### src/rtl/vga_stream_out.sv
`default_nettype none
// ============================================================================
// Module  : vga_stream_out
// Brief   : Pixel-clock VGA scanout stage fed by a valid/ready pixel stream.
//           Define VGA_STREAM_OUT_ERR_COUNT_EN to build the underflow counter.
// Rev     : 1.0  initial release
// ============================================================================
module vga_stream_out #(
  parameter int COLOR_WIDTH = 4,
  parameter int H_VISIBLE   = 640,
  parameter int H_FRONT     = 16,
  parameter int H_SYNC      = 96,
  parameter int H_BACK      = 48,
  parameter int V_VISIBLE   = 480,
  parameter int V_FRONT     = 10,
  parameter int V_SYNC      = 2,
  parameter int V_BACK      = 33,
  parameter bit SYNC_POL    = 1'b0
) (
  input  logic                   pixel_clk,
  input  logic                   rst_n,
  input  logic                   en,
  input  logic                   s_pix_valid,
  output logic                   s_pix_ready,
  input  logic [COLOR_WIDTH-1:0] s_pix_red,
  input  logic [COLOR_WIDTH-1:0] s_pix_grn,
  input  logic [COLOR_WIDTH-1:0] s_pix_blu,
  output logic [COLOR_WIDTH-1:0] vga_red,
  output logic [COLOR_WIDTH-1:0] vga_grn,
  output logic [COLOR_WIDTH-1:0] vga_blu,
  output logic                   vga_hsync,
  output logic                   vga_vsync,
  output logic                   vga_error,
  output logic [15:0]            err_count
);

  localparam int c_h_total = H_VISIBLE + H_FRONT + H_SYNC + H_BACK;
  localparam int c_v_total = V_VISIBLE + V_FRONT + V_SYNC + V_BACK;
  localparam int c_hw      = $clog2(c_h_total);
  localparam int c_vw      = $clog2(c_v_total);
  localparam int c_hx      = c_hw + 1;
  localparam int c_vx      = c_vw + 1;

  localparam logic [c_hw-1:0] c_h_last = c_hw'(c_h_total - 1);
  localparam logic [c_vw-1:0] c_v_last = c_vw'(c_v_total - 1);
  // One extra bit so a range end equal to the total never truncates.
  localparam logic [c_hx-1:0] c_h_vis  = c_hx'(H_VISIBLE);
  localparam logic [c_hx-1:0] c_hs_beg = c_hx'(H_VISIBLE + H_FRONT);
  localparam logic [c_hx-1:0] c_hs_end = c_hx'(H_VISIBLE + H_FRONT + H_SYNC);
  localparam logic [c_vx-1:0] c_v_vis  = c_vx'(V_VISIBLE);
  localparam logic [c_vx-1:0] c_vs_beg = c_vx'(V_VISIBLE + V_FRONT);
  localparam logic [c_vx-1:0] c_vs_end = c_vx'(V_VISIBLE + V_FRONT + V_SYNC);

  typedef enum logic [1:0] {
    ST_IDLE  = 2'd0,
    ST_PRIME = 2'd1,
    ST_RUN   = 2'd2
  } state_t;

  state_t          r_state;
  state_t          w_state_nxt;
  logic [c_hw-1:0] r_h;
  logic [c_hw-1:0] w_h_nxt;
  logic [c_vw-1:0] r_v;
  logic [c_vw-1:0] w_v_nxt;

  logic w_run;
  logic w_visible;
  logic w_xfer;
  logic w_underflow;
  logic w_hs_act;
  logic w_vs_act;

  assign w_run       = (r_state == ST_RUN);
  assign w_visible   = w_run && ({1'b0, r_h} < c_h_vis) && ({1'b0, r_v} < c_v_vis);
  assign w_xfer      = w_visible && s_pix_valid;
  assign w_underflow = w_visible && !s_pix_valid;
  assign w_hs_act    = w_run && ({1'b0, r_h} >= c_hs_beg) && ({1'b0, r_h} < c_hs_end);
  assign w_vs_act    = w_run && ({1'b0, r_v} >= c_vs_beg) && ({1'b0, r_v} < c_vs_end);
  assign s_pix_ready = w_visible;

  always_ff @(posedge pixel_clk) begin
    if (!rst_n) begin
      r_state <= ST_IDLE;
      r_h     <= '0;
      r_v     <= '0;
    end else begin
      r_state <= w_state_nxt;
      r_h     <= w_h_nxt;
      r_v     <= w_v_nxt;
    end
  end

  always_comb begin
    w_state_nxt = r_state;
    w_h_nxt     = r_h;
    w_v_nxt     = r_v;
    case (r_state)
      ST_IDLE: begin
        w_h_nxt = '0;
        w_v_nxt = '0;
        if (en) w_state_nxt = ST_PRIME;
      end
      ST_PRIME: begin
        // The first valid pixel only starts the raster; it is taken at h = 0.
        if (s_pix_valid) begin
          w_state_nxt = ST_RUN;
          w_h_nxt     = '0;
          w_v_nxt     = '0;
        end
      end
      ST_RUN: begin
        if (r_h == c_h_last) begin
          w_h_nxt = '0;
          if (r_v == c_v_last) begin
            w_v_nxt = '0;
            if (!en) w_state_nxt = ST_IDLE;
          end else begin
            w_v_nxt = r_v + c_vw'(1);
          end
        end else begin
          w_h_nxt = r_h + c_hw'(1);
        end
      end
      default: begin
        w_state_nxt = ST_IDLE;
        w_h_nxt     = '0;
        w_v_nxt     = '0;
      end
    endcase
  end

  always_ff @(posedge pixel_clk) begin
    if (!rst_n) begin
      vga_red   <= '0;
      vga_grn   <= '0;
      vga_blu   <= '0;
      vga_hsync <= ~SYNC_POL;
      vga_vsync <= ~SYNC_POL;
      vga_error <= 1'b0;
    end else begin
      vga_red   <= w_xfer ? s_pix_red : '0;
      vga_grn   <= w_xfer ? s_pix_grn : '0;
      vga_blu   <= w_xfer ? s_pix_blu : '0;
      vga_hsync <= w_hs_act ? SYNC_POL : ~SYNC_POL;
      vga_vsync <= w_vs_act ? SYNC_POL : ~SYNC_POL;
      vga_error <= w_underflow;
    end
  end

`ifdef VGA_STREAM_OUT_ERR_COUNT_EN
  logic [15:0] r_err_count;

  always_ff @(posedge pixel_clk) begin
    if (!rst_n) begin
      r_err_count <= '0;
    end else if (w_underflow && (r_err_count != 16'hFFFF)) begin
      r_err_count <= r_err_count + 16'd1;
    end
  end

  assign err_count = r_err_count;
`else
  assign err_count = 16'd0;
`endif

endmodule
`default_nettype wire

### config.mk
export PLATFORM = ihp-sg13g2
export DESIGN_NAME = vga_stream_out
export DESIGN_NICKNAME = d
export VERILOG_FILES = /design/src/rtl/vga_stream_out.sv
export SDC_FILE = /design/constraint.sdc
export NUM_CORES = 1
export LEC_CHECK = 0
export BUFFER_PORTS_ARGS = -buffer_cell sg13g2_buf_2
export CAP_MARGIN = 20
export CORE_MARGIN = 22
export CORE_UTILIZATION = 50
export CTS_BUF_LIST = sg13g2_buf_8
export DETAILED_ROUTE_END_ITERATION = 6
export GPL_TIMING_DRIVEN = 0
export PLACE_DENSITY = 0.75
export SKIP_CTS_REPAIR_TIMING = 1
export SYNTH_ARGS = -nofsm -noshare
export SYNTH_HDL_FRONTEND = slang
export SYNTH_SLANG_ARGS = --single-unit
### constraint.sdc
create_clock -name pixel_clk -period 3.15 [get_ports pixel_clk]
set_clock_uncertainty 0.2 [all_clocks]
set_input_delay 0.63 -clock pixel_clk [delete_from_list [all_inputs] [get_ports pixel_clk]]
set_output_delay 0.63 -clock pixel_clk [all_outputs]
set_load 0.01 [all_outputs]
### After elaboration in Yosys (flattened, before gate mapping)

Index checks and enable logic that the tools add are counted.

| storage, ports and cells | value |
|---|---|
| output and inout bits | 32 |
| bits in writable memories | 0 |
| register bits after elaboration | 37 |
| memories | 0 |
| word-level logic and storage cells | 53 |
| memory bits (read-only) | 0 |
| bits in latches | 0 |

| cells by class | value |
|---|---|
| reductions and logical operators | 13 |
| $mul | 0 |
| add/sub/neg operators | 2 |
| div/mod/pow operators | 0 |
| shift-type cells | 0 |
| $lt $le $gt $ge | 6 |
| multiplexer cells | 14 |
| equality and inequality tests | 9 |
| bitwise logic cells | 0 |

Operators by type and width:

| kind | count |
|---|---|
| $mux W10 | 4 |
| $pmux W10 S2 | 2 |
| $add A10 B1 Y10 const B | 2 |
| $eq A10 B10 Y1 const B | 2 |
| $lt A10 B10 Y1 const B | 2 |
| $lt A10 B9 Y1 const B | 2 |
| $ge A10 B10 Y1 const B | 1 |
| $ge A10 B9 Y1 const B | 1 |
| $mux W2 | 5 |
| $logic_and A1 B1 Y1 | 8 |
| $ne A2 B2 Y1 const B | 3 |
| $pmux W2 S3 | 1 |
| $reduce_and A5 Y1 | 1 |
| $ne A2 B1 Y1 const B | 2 |
| $reduce_and A2 Y1 | 2 |
| $eq A2 B1 Y1 const B | 1 |
| $eq A2 B2 Y1 const B | 1 |
| $logic_not A2 Y1 | 1 |
| $mux W1 | 2 |
| $logic_not A1 Y1 | 1 |

### Depth between registers and ports, before layout

Gate-level depths: netlist of run 1.

| logic depth | value |
|---|---|
| depth in word-level cells | 5 |
| depth in mapped cells | 7 |

### Worst setup path after synthesis of run 1

OpenSTA, ideal clock, no wires.

| timing | value |
|---|---|
| kind | input to register |
| start point | input s_pix_valid |
| end point | register r_v[6] |
| path slack | 1.486 ns |
| stages on the path | 7 |
| buffers on the path | 2 |
| data arrival time | 1.342 ns |
| library setup time | 0.122 ns |
| path through | inv_1 and2_1 buf_1 o21ai_1 buf_1 nor2_1 mux2_1 |

| on the way | value |
|---|---|
| word-level cells in the longest chain between the ends | 2 |

Ends and longest elaborated chain:

| what | RTL line | RTL |
|---|---|---|
| from (decl) | 23 | `input logic s_pix_valid,` |
| $ne A2 B2 Y1 (no line) | - |  |
| $reduce_and A2 Y1 (no line) | - |  |
| to (signal assigned) | 90 | `r_v <= w_v_nxt;` |
| to (decl) | 64 | `logic [c_vw-1:0] r_v;` |

Every way passes these cells.
A chain may end at the register's enable or synchronous reset.

### Final worst setup path of run 1

Ends and elaborated chain as after synthesis.

==> run metrics, run 1 <==
final net count=311; Reg clk slew, reported paths=20 ps; synthesized area per cell=16.67 um^2; Leak=159.2 nW; share of layout cells above drive strength 1=0.1419; setup_tns=0 ps; period utilisation layout=0.6171; via count=1489; Buf/Inv on CP=6; Well Taps=0; largest net degree at the start of global routing=9; DR vias/cell=5.030; clock sinks=37; status=finished clean; RePlAce Congestion=approximately 0.55; #FFs+latches synth=37; Die Wd=125.4 um; Critical Path Max Stage Delay=210 ps; DRT antenna net count=0; initial antenna violation count=0; slew margin rel.=0.8126; cell area after layout=approximately 0.0042 mm^2; GRT Total Usage=0.05189; max-fanout violation count=0; P_sw=0.1499 mW; Power Internal=0.8666 mW; GR Overflow Total=0; crit path max fanout=8; endpoint type of the worst setup path=flop; switching share of power=0.1474; Area Growth Syn to Fin=27.13%; Yosys warning count=1; Slew Viols, Final=0; post-route insts no fill=296; vias in the first global route=1489; placed insts=284; WL Metal4=188 um; worst slew pin tran=around 470 ps; final wirelength=5710 um; clock latency on the worst-skew pair=170 ps; Hold Vio Cnt, Final=0; Die ar.=approximately 0.016 mm^2; critical path depth=10; critical setup path kind=input pin to flop; maximum capacitance violations=0; First-pass DRT Iterations=4; FF-to-FF path depth=9; DR WL Metal3=between 2000 and 2500 um; CTS Buffer Depth=2; row cnt=21; Post-route DRC=0; first-pass GRT wire length=between 8000 and 9000 um; Peak Freq=around 500 MHz; sequential share of the synthesized area=0.5465; endpoints failing setup=0; CTS tree=built; Root Buffer=buf_8; CP top delay family=buffers and inverters; Initial Utilization=0.5151; Worst EP arrival=1790 ps; hold crit path type=flop to flop; core footprint=0.006439 mm^2; most frequent cells in the layout=37 x dfrbpq_1, 37 x tiehi, 30 x buf_2; DRT Metal2 WL=roughly 3100 um; chain of cells forming the critical path=buf_2 -> inv_1 -> and2_1 -> buf_1 -> buf_1 -> o21ai_1 -> buf_1 -> buf_1 -> nor2_1 -> mux2_1; slowest stage cell on the critical path=o21ai_1; total CTS buffers=9; WP data required=approximately 3000 ps; worst hold path stage count=1; Critical Path Source Type=input pin; Placed Instance Area=0.003988 mm^2; DRT iter0 DRCs=between 100 and 150; H-tree Lvls=3; Detailed Place HPWL=4632 um; crit-path most repeated cell=buf_1; number of port buffers=30; Comb pwr share=0.044; Die Y-Extent=125.4 um; Syn Inst Count=199; routed len/inst=19.29 um; PwrDens=between 200 and 250 mW/mm^2; synth unique cells=30; maximum vdd drop=1076 uV; Seq pwr share=0.630; Inserted Diodes=0; Final min period=1944 ps; cell area after synthesis=0.003317 mm^2; unrepaired setup endpoints after global routing=false; io pins=48; Clk pwr share=0.326
==> worst paths after layout <==
kind                end  slack (ps)        start
max              r_v[6]        1210  s_pix_valid
min          r_state[0]         110   r_state[1]
max reg2reg      r_v[6]        1410   r_state[0]
min reg2reg  r_state[0]         110   r_state[1]
==> synth_stat cells <==
cell type / n / area [um^2]
dfrbpq_1: 37 / 1813
nor2_1: 21 / 152.4
buf_1: 20 / 145.2
and2_1: 15 / 136.1
inv_1: 12 / 65.32
nand2_1: 10 / 72.58
o21ai_1: 9 / 81.65
nand4_1: 8 / 87.09
nor3_1: 8 / 72.58
a21oi_1: 7 / 63.50
nand3_1: 7 / 63.50
nor2b_1: 6 / 54.43
xnor2_1: 5 / 72.58
a21o_1: 4 / 50.80
a22oi_1: 4 / 43.39
and3_1: 4 / 50.80
and4_1: 3 / 43.55
xor2_1: 3 / 43.55
a221oi_1: 2 / 29.03
mux2_1: 2 / 36.29
nor4_1: 2 / 21.77
or4_1: 2 / 29.03
mux2_2: 1 / 19.96
nand2b_1: 1 / 9.072
nand3b_1: 1 / 12.70
nor2b_2: 1 / 12.70
or2_1: 1 / 9.072
or2_2: 1 / 10.89
tiehi: 1 / 7.258
tielo: 1 / 7.258
==> per-stage QoR <==
| step | hold slack, ps | total power [mW] | worst slack, ps | util |
|---|---|---|---|---|
| finish | 105.3 | 1.017 | 1206 | 0.6548 |
| global route | 126.3 | 1.050 | 1092 | 0.6548 |
| CTS | 105.6 | 1.022 | 1211 | 0.6548 |
| detailed placement | 85.93 | 0.6879 | 1037 | 0.6193 |
| global placement | 83.03 | 0.6868 | 1201 | 0.6148 |
| floorplan | 61.55 | 0.6743 | 1486 | - |
==> sequential cells by signal (all words and copies together), names as in the netlist <==
| register | count |
|---|---|
| vga_error | 1 |
| vga_red | 4 |
| vga_blu | 4 |
| r_v | 10 |
| r_state | 2 |
| vga_vsync | 1 |
| vga_hsync | 1 |
| r_h | 10 |
| vga_grn | 4 |
==> layer usage <==
metal   track usage  up-vias  share of wire
Metal2       0.1384      616           0.54
Metal4            0        0          0.033
Metal3      0.07680       41           0.43
Metal1            -      832              -
Metal5            0        -              0
==> logic make-up after synthesis <==
kind of cell / share of synthesized area
DFF: 0.5465
muxes: 0.01696
and+or+nand+nor: 0.2527
buffers and inverters: 0.06346
AOI/OAI and AO/OA: 0.08092
xor gates and xnor gates: 0.03501
other: 0.004377
==> layout make-up <==
cell class | instances | area (um^2)
Tie cell | 53 | 384.7
Sequential cell | 37 | 1813
Clock inverter | 3 | 16.33
Buffer | 20 | 145.2
Multi-Input combinational cell | 128 | 1279
Clock buffer | 9 | 212.3
Fill cell | 321 | 2223
Timing Repair Buffer | 34 | 301.2
Inverter | 12 | 65.32
==> power by group through the flow <==
stage | logic, mW | clock network [mW] | registers (mW)
finish | 0.0445 | 0.332 | 0.641
global route | 0.0503 | 0.359 | 0.640
CTS | 0.0425 | 0.339 | 0.640
detailed placement | 0.0424 | 0 | 0.646
global placement | 0.0412 | 0 | 0.646
floorplan | 0.0289 | 0 | 0.645
No activity file was read; power rests on OpenSTA's default activity.
==> inputs of run 2 (changes only) <==
--- a/config.mk
+++ b/config.mk
@@ -5,6 +5,7 @@
 export SDC_FILE = /design/constraint.sdc
 export NUM_CORES = 1
 export LEC_CHECK = 0
+export ABC_AREA = 1
 export BUFFER_PORTS_ARGS = -buffer_cell sg13g2_buf_2
 export CAP_MARGIN = 20
 export CORE_MARGIN = 22
==> constraint.sdc (replaced) <==
create_clock -name pixel_clk -period 2 [get_ports pixel_clk]
set_clock_uncertainty 0.2 [all_clocks]
set_input_delay 0.4 -clock pixel_clk [delete_from_list [all_inputs] [get_ports pixel_clk]]
set_output_delay 0.4 -clock pixel_clk [all_outputs]
set_load 0.01 [all_outputs]
==> run 2 against run 1 <==
Non-clock buffer count decreased by 3; final cell count up 4.4%; design area fell by 0.65%; total power is 98% higher; flip-flop and latch count unchanged; sequential power rose by 72%; synthesized cell count is 7.0% higher; global-route usage up 0.23 points; clock power is 58% higher; critical path type is now flop to output port; critical endpoint is now s_pix_ready.
==> run metrics, run 2 <==
Reg clk slew, reported paths=30 ps; Critical Path Source Type=flop; Peak Freq=661.2 MHz; period utilisation layout=0.7562; status=finished clean; sequential share of the synthesized area=0.5501; Hold Vio Cnt, Final=0; final wirelength=5812 um; hold crit path type=flop to flop; Metal4 Usage GRT=0; cell area after synthesis=0.003295 mm^2; row cnt=21; biggest regs=r_h x10, r_v x10; setup_tns=0 ps; CTS tree=built; most frequent cells in the layout=37 x dfrbpq_1, 37 x tiehi, 31 x buf_2; Metal2 Use GR=0.1403; WP data required=~1400 ps; Slew Viols, Final=0; CTS Buffer Depth=2; synth unique cells=27; final net count=324; commonest cells in the netlist=37 x dfrbpq_1, 30 x nand2_1, 26 x nor2_1, 20 x nor2b_1; Initial Utilization=0.5147; Die Wd=125.2 um; Yosys warning count=1; First-pass DRT Iterations=4; DR vias/cell=4.663; Die Y-Extent=approximately 130 um; Die ar.=0.01567 mm^2; Synth top area share=0.5501; RePlAce Congestion=0.5335; Worst EP arrival=around 910 ps; slack of the critical path=487.6 ps; Well Taps=0; Overall Power=2.018 mW; GR Overflow Total=0; Area Growth Syn to Fin=27.15%; GRT Total Usage=0.05422; Placed Instance Area=0.003961 mm^2; Top FF cell, synth=dfrbpq_1; DRT antenna net count=0; maximum capacitance violations=0; PwrDens=roughly 480 mW/mm^2; top cells by area, synth=dfrbpq_1 55%, nand2_1 6.6%, nor2_1 5.7%, nor2b_1 5.5%, buf_1 3.5%; GR peak layer=Metal2; share of layout cells above drive strength 1=0.1877; unrepaired setup endpoints after global routing=false; slew margin rel.=0.9226; critical setup path kind=flop to output port; post-synth top area cell=dfrbpq_1; max-fanout violation count=0; Detailed Place HPWL=roughly 4800 um; total CTS buffers=9; crit path max fanout=7; DRT iter0 DRCs=40; Place WS=368.2 ps; clock sinks=37; clock latency on the worst-skew pair=170 ps; most frequent cell after synthesis=dfrbpq_1; H-tree Lvls=3; Final min period=roughly 1500 ps; cell area after layout=about 0.0042 mm^2; via count=roughly 1400; synthesized area per cell=15.47 um^2; Metal3 usage=0.08367; Inserted Diodes=0; Post-route DRC=0; Syn Inst Count=213; worst slew pin tran=194.2 ps; first-pass GRT wire length=9165 um; endpoint type of the worst setup path=output port; Root Buffer=buf_8; endpoints failing setup=0; #FFs+latches synth=37; core footprint=0.006401 mm^2; initial antenna violation count=0; vias in the first global route=1514; Leak=157.0 nW; routed len/inst=18.81 um; number of port buffers=31; largest net degree at the start of global routing=9; maximum vdd drop=just under 3000 uV; io pins=48; fill count=337
[run 2: cell count changes after synthesis, moves of 6 or more]
| cell | previous run | this run |
|---|---|---|
| nand2_1 | 10 | 30 |
| and2_1 | 15 | 0 |
| nor2b_1 | 6 | 20 |
| nand4_1 | 8 | 1 |
| nor2_2 | 0 | 6 |
[run 2: path summary, 6_finish.rpt]
path                  to  startpoint  cells after the start  slack (ps)
max reg2reg       r_v[5]      r_h[0]                      8         510
min               r_v[6]      r_v[6]                      2         100
max          s_pix_ready  r_state[1]                      5         490
min reg2reg       r_v[6]      r_v[6]                      2         100
[run 2: power breakdown]
part | switching (mW) | total [mW] | internal [mW]
clock | 0.192 | 0.526 | 0.334
sequential | 0.0253 | 1.10 | 1.07
combinational | 0.240 | 0.394 | 0.154
[run 2: layout make-up]
| class | instances | area (um^2) | area share |
|---|---|---|---|
| Sequential cell | 37 | 1813 | 0.4327 |
| Multi-Input combinational cell | 137 | 1201 | 0.2867 |
| Tie cell | 53 | 384.7 | 0.09181 |
| Timing Repair Buffer | 33 | 295.7 | 0.07059 |
| Clock buffer | 9 | 212.3 | 0.05067 |
| Buffer | 18 | 154.2 | 0.03681 |
| Inverter | 19 | 112.5 | 0.02685 |
| Clock inverter | 3 | 16.33 | 0.003898 |
[run 2: kinds of logic (layout without fill, tap and decap cells)]
group	Yosys count	count (layout)	share of synthesized area
flip-flops	37	37	0.5501
buffers and inverters	37	82	0.08095
other	2	53	0.004405
AND/OR/NAND/NOR	116	116	0.3040
AO/OA/AOI/OAI	21	21	0.06055
[run 2: per-layer routing]
layer,up-vias,share of wire,wire length [um]
Metal1,833,-,-
Metal2,590,0.55,3180
Metal3,18,0.44,2569
Metal4,0,0.011,62
Metal5,-,0,0
[run 2: through the flow]
stage | util | hold WS (ps) | instances
finish | 0.6545 | 99.21 | 309
global route | 0.6545 | 121.5 | 309
CTS | 0.6545 | 104.6 | 309
global placement | 0.6165 | 93.23 | 295
floorplan | - | 74.68 | 264
detailed placement | 0.6188 | 97.13 | 297
[run 2: worst max-delay path, cell delays in order, from the launching register on]
cell and delay (ps):
dfrbpq_1 210, inv_4 40, nor2_2 130, nand3_1 110, nor3_2 130, buf_2 130
==> inputs of run 3 (changes only) <==
--- a/config.mk
+++ b/config.mk
@@ -5,7 +5,7 @@
 export SDC_FILE = /design/constraint.sdc
 export NUM_CORES = 1
 export LEC_CHECK = 0
-export ABC_AREA = 1
+export ABC_AREA = 0
 export BUFFER_PORTS_ARGS = -buffer_cell sg13g2_buf_2
 export CAP_MARGIN = 20
 export CORE_MARGIN = 22
==> constraint.sdc (replaced) <==
create_clock -name pixel_clk -period 1.5 [get_ports pixel_clk]
set_clock_uncertainty 0.2 [all_clocks]
set_input_delay 0.3 -clock pixel_clk [delete_from_list [all_inputs] [get_ports pixel_clk]]
set_output_delay 0.3 -clock pixel_clk [all_outputs]
set_load 0.01 [all_outputs]
==> run 3 against run 2 <==
Setup slack got worse by 480 ps; clock power rose by 33%; sequential share of layout area fell by 1.2 points; first-iteration DRC count rose to 4.4 times the previous value; core utilization rose by 2.0 points; clock-buffer cell count did not move; final cell count fell by 0.65%; via count rose by 7.1%; sequential power rose by 23%.
==> run metrics, run 3 (synthesis gave the netlist of run 1 again) <==
status=finished clean; Place WS=-282.8 ps; CTS tree=built; P_sw=0.3184 mW; initial antenna violation count=0; most common cell after layout, fill and taps aside=tiehi; Die Wd=125.4 um; vias in the first global route=1489; slew margin rel.=0.9115; clock sinks=37; critical setup path kind=flop to flop; GR peak layer=Metal2; Metal2 Use GR=0.1384; Reg clk slew, reported paths=~30 ps; first-pass GRT wire length=8928 um; WL Metal4=266 um; Comb pwr share=0.047; Peak Freq=669.2 MHz; max-fanout violation count=0; chain of cells forming the critical path=nand3b_1 -> or4_1 -> a221oi_1 -> buf_2 -> nand3_1 -> mux2_1; flop-to-flop setup slack=6 ps; Placed Instance Area=around 0.0040 mm^2; share of layout cells above drive strength 1=0.1792; CP startpoint=r_h[8]; Post-route DRC=0; Metal4 Usage GRT=0; CTS Buffer Depth=2; Worst EP arrival=1340 ps; H-tree Lvls=3; Final min period=1494 ps; DRT Metal2 WL=~3200 um; Overall Power=2.146 mW; Area Growth Syn to Fin=30.91%; switching share of power=0.1484; Seq pwr share=0.627; Layout Utilization=0.6743; biggest regs=r_h x10, r_v x10; Critical Path Max Stage Delay=270 ps; RR Startpoint=r_h[8]; Leak=152.6 nW; largest net degree at the start of global routing=9; hold crit path type=input pin to flop; Metal3 usage=0.07680; Power Internal=1.828 mW; endpoint type of the worst setup path=flop; DRT antenna net count=0; GRT Total Usage=0.05189; row cnt=21; routed len/inst=19.61 um; final net count=322; endpoints failing setup=0; Detailed Place HPWL=4632 um; core footprint=about 0.0064 mm^2; Initial Utilization=0.5151; Die ar.=between 0.015 and 0.02 mm^2; Inserted Diodes=0; WP data required=1350 ps; fill count=roughly 320; Well Taps=0; GR Overflow Total=0; clock latency on the worst-skew pair=170 ps; slack of the critical path=5.630 ps; io pins=48; Clk pwr share=0.325; PwrDens=494.3 mW/mm^2; final wirelength=approximately 6000 um; Critical Path Source Type=flop; period utilisation layout=0.9962; crit path max fanout=6; DR WL Metal3=approximately 2500 um; Root Buffer=buf_8; slowest stage cell on the critical path=or4_1; total CTS buffers=9; unrepaired setup endpoints after global routing=true; Hold Vio Cnt, Final=0; DR vias/cell=5.026; DRT iter0 DRCs=roughly 170; cell area after layout=0.004342 mm^2; worst hold slack=80.08 ps; RePlAce Congestion=0.5450; Slew Viols, Final=0; Die Y-Extent=125.4 um; number of port buffers=30; maximum capacitance violations=0; First-pass DRT Iterations=4; Worst Min Path Start=s_pix_grn[0]; via count=approximately 1500; maximum vdd drop=2656 uV; worst slew pin tran=222.0 ps; most frequent cells in the layout=37 x tiehi, 33 x buf_2, 30 x buf_1, 30 x dfrbpq_1, 21 x nor2_1
-- run 3: power groups by stage --
stage,combinational [mW],sequential (mW),clock [mW]
after floorplan,0.0606,1.36,0
after global placement,0.0866,1.36,0
after detailed placement,0.0889,1.36,0
after CTS,0.0893,1.34,0.712
after global routing,0.114,1.35,0.754
final,0.102,1.35,0.698
-- run 3: critical path: cells and delay by family (launching register included) --
kind                   cells  cell delay [ps]
muxes                      1              140
and+or+nand+nor            3              510
DFF                        1              210
AOI/OAI and AO/OA          1              170
buffers and inverters      1              140
-- run 3: through the flow --
step	instances	TNS, ps
after floorplan	250	0
after global placement	280	-760.5
after detailed placement	284	-1790
after CTS	296	-1428
after global routing	307	-214.4
final	307	0
-- run 3: worst paths after layout --
path	endpoint	depth (start not counted)
worst min-delay path	vga_grn[0]	2
worst max-delay path	r_v[7]	6
worst min register to register	vga_hsync	1
worst max register to register	r_v[7]	6
-- run 3: final cells by class --
type,count,area (um^2),share of cell area
sequential,37,1825,0.4204
multi-input combinational,128,1283,0.2954
timing repair buffer,46,415.5,0.09570
tie,53,384.7,0.08859
clock buffer,9,212.3,0.04889
buffer,19,139.7,0.03218
inverter,12,65.32,0.01504
clock inverter,3,16.33,0.003761
-- run 3: per-layer routing --
metal / vias up / share of wire
Metal1: 855 / -
Metal2: 640 / 0.54
Metal3: 48 / 0.42
Metal4: 0 / 0.044
Metal5: - / 0
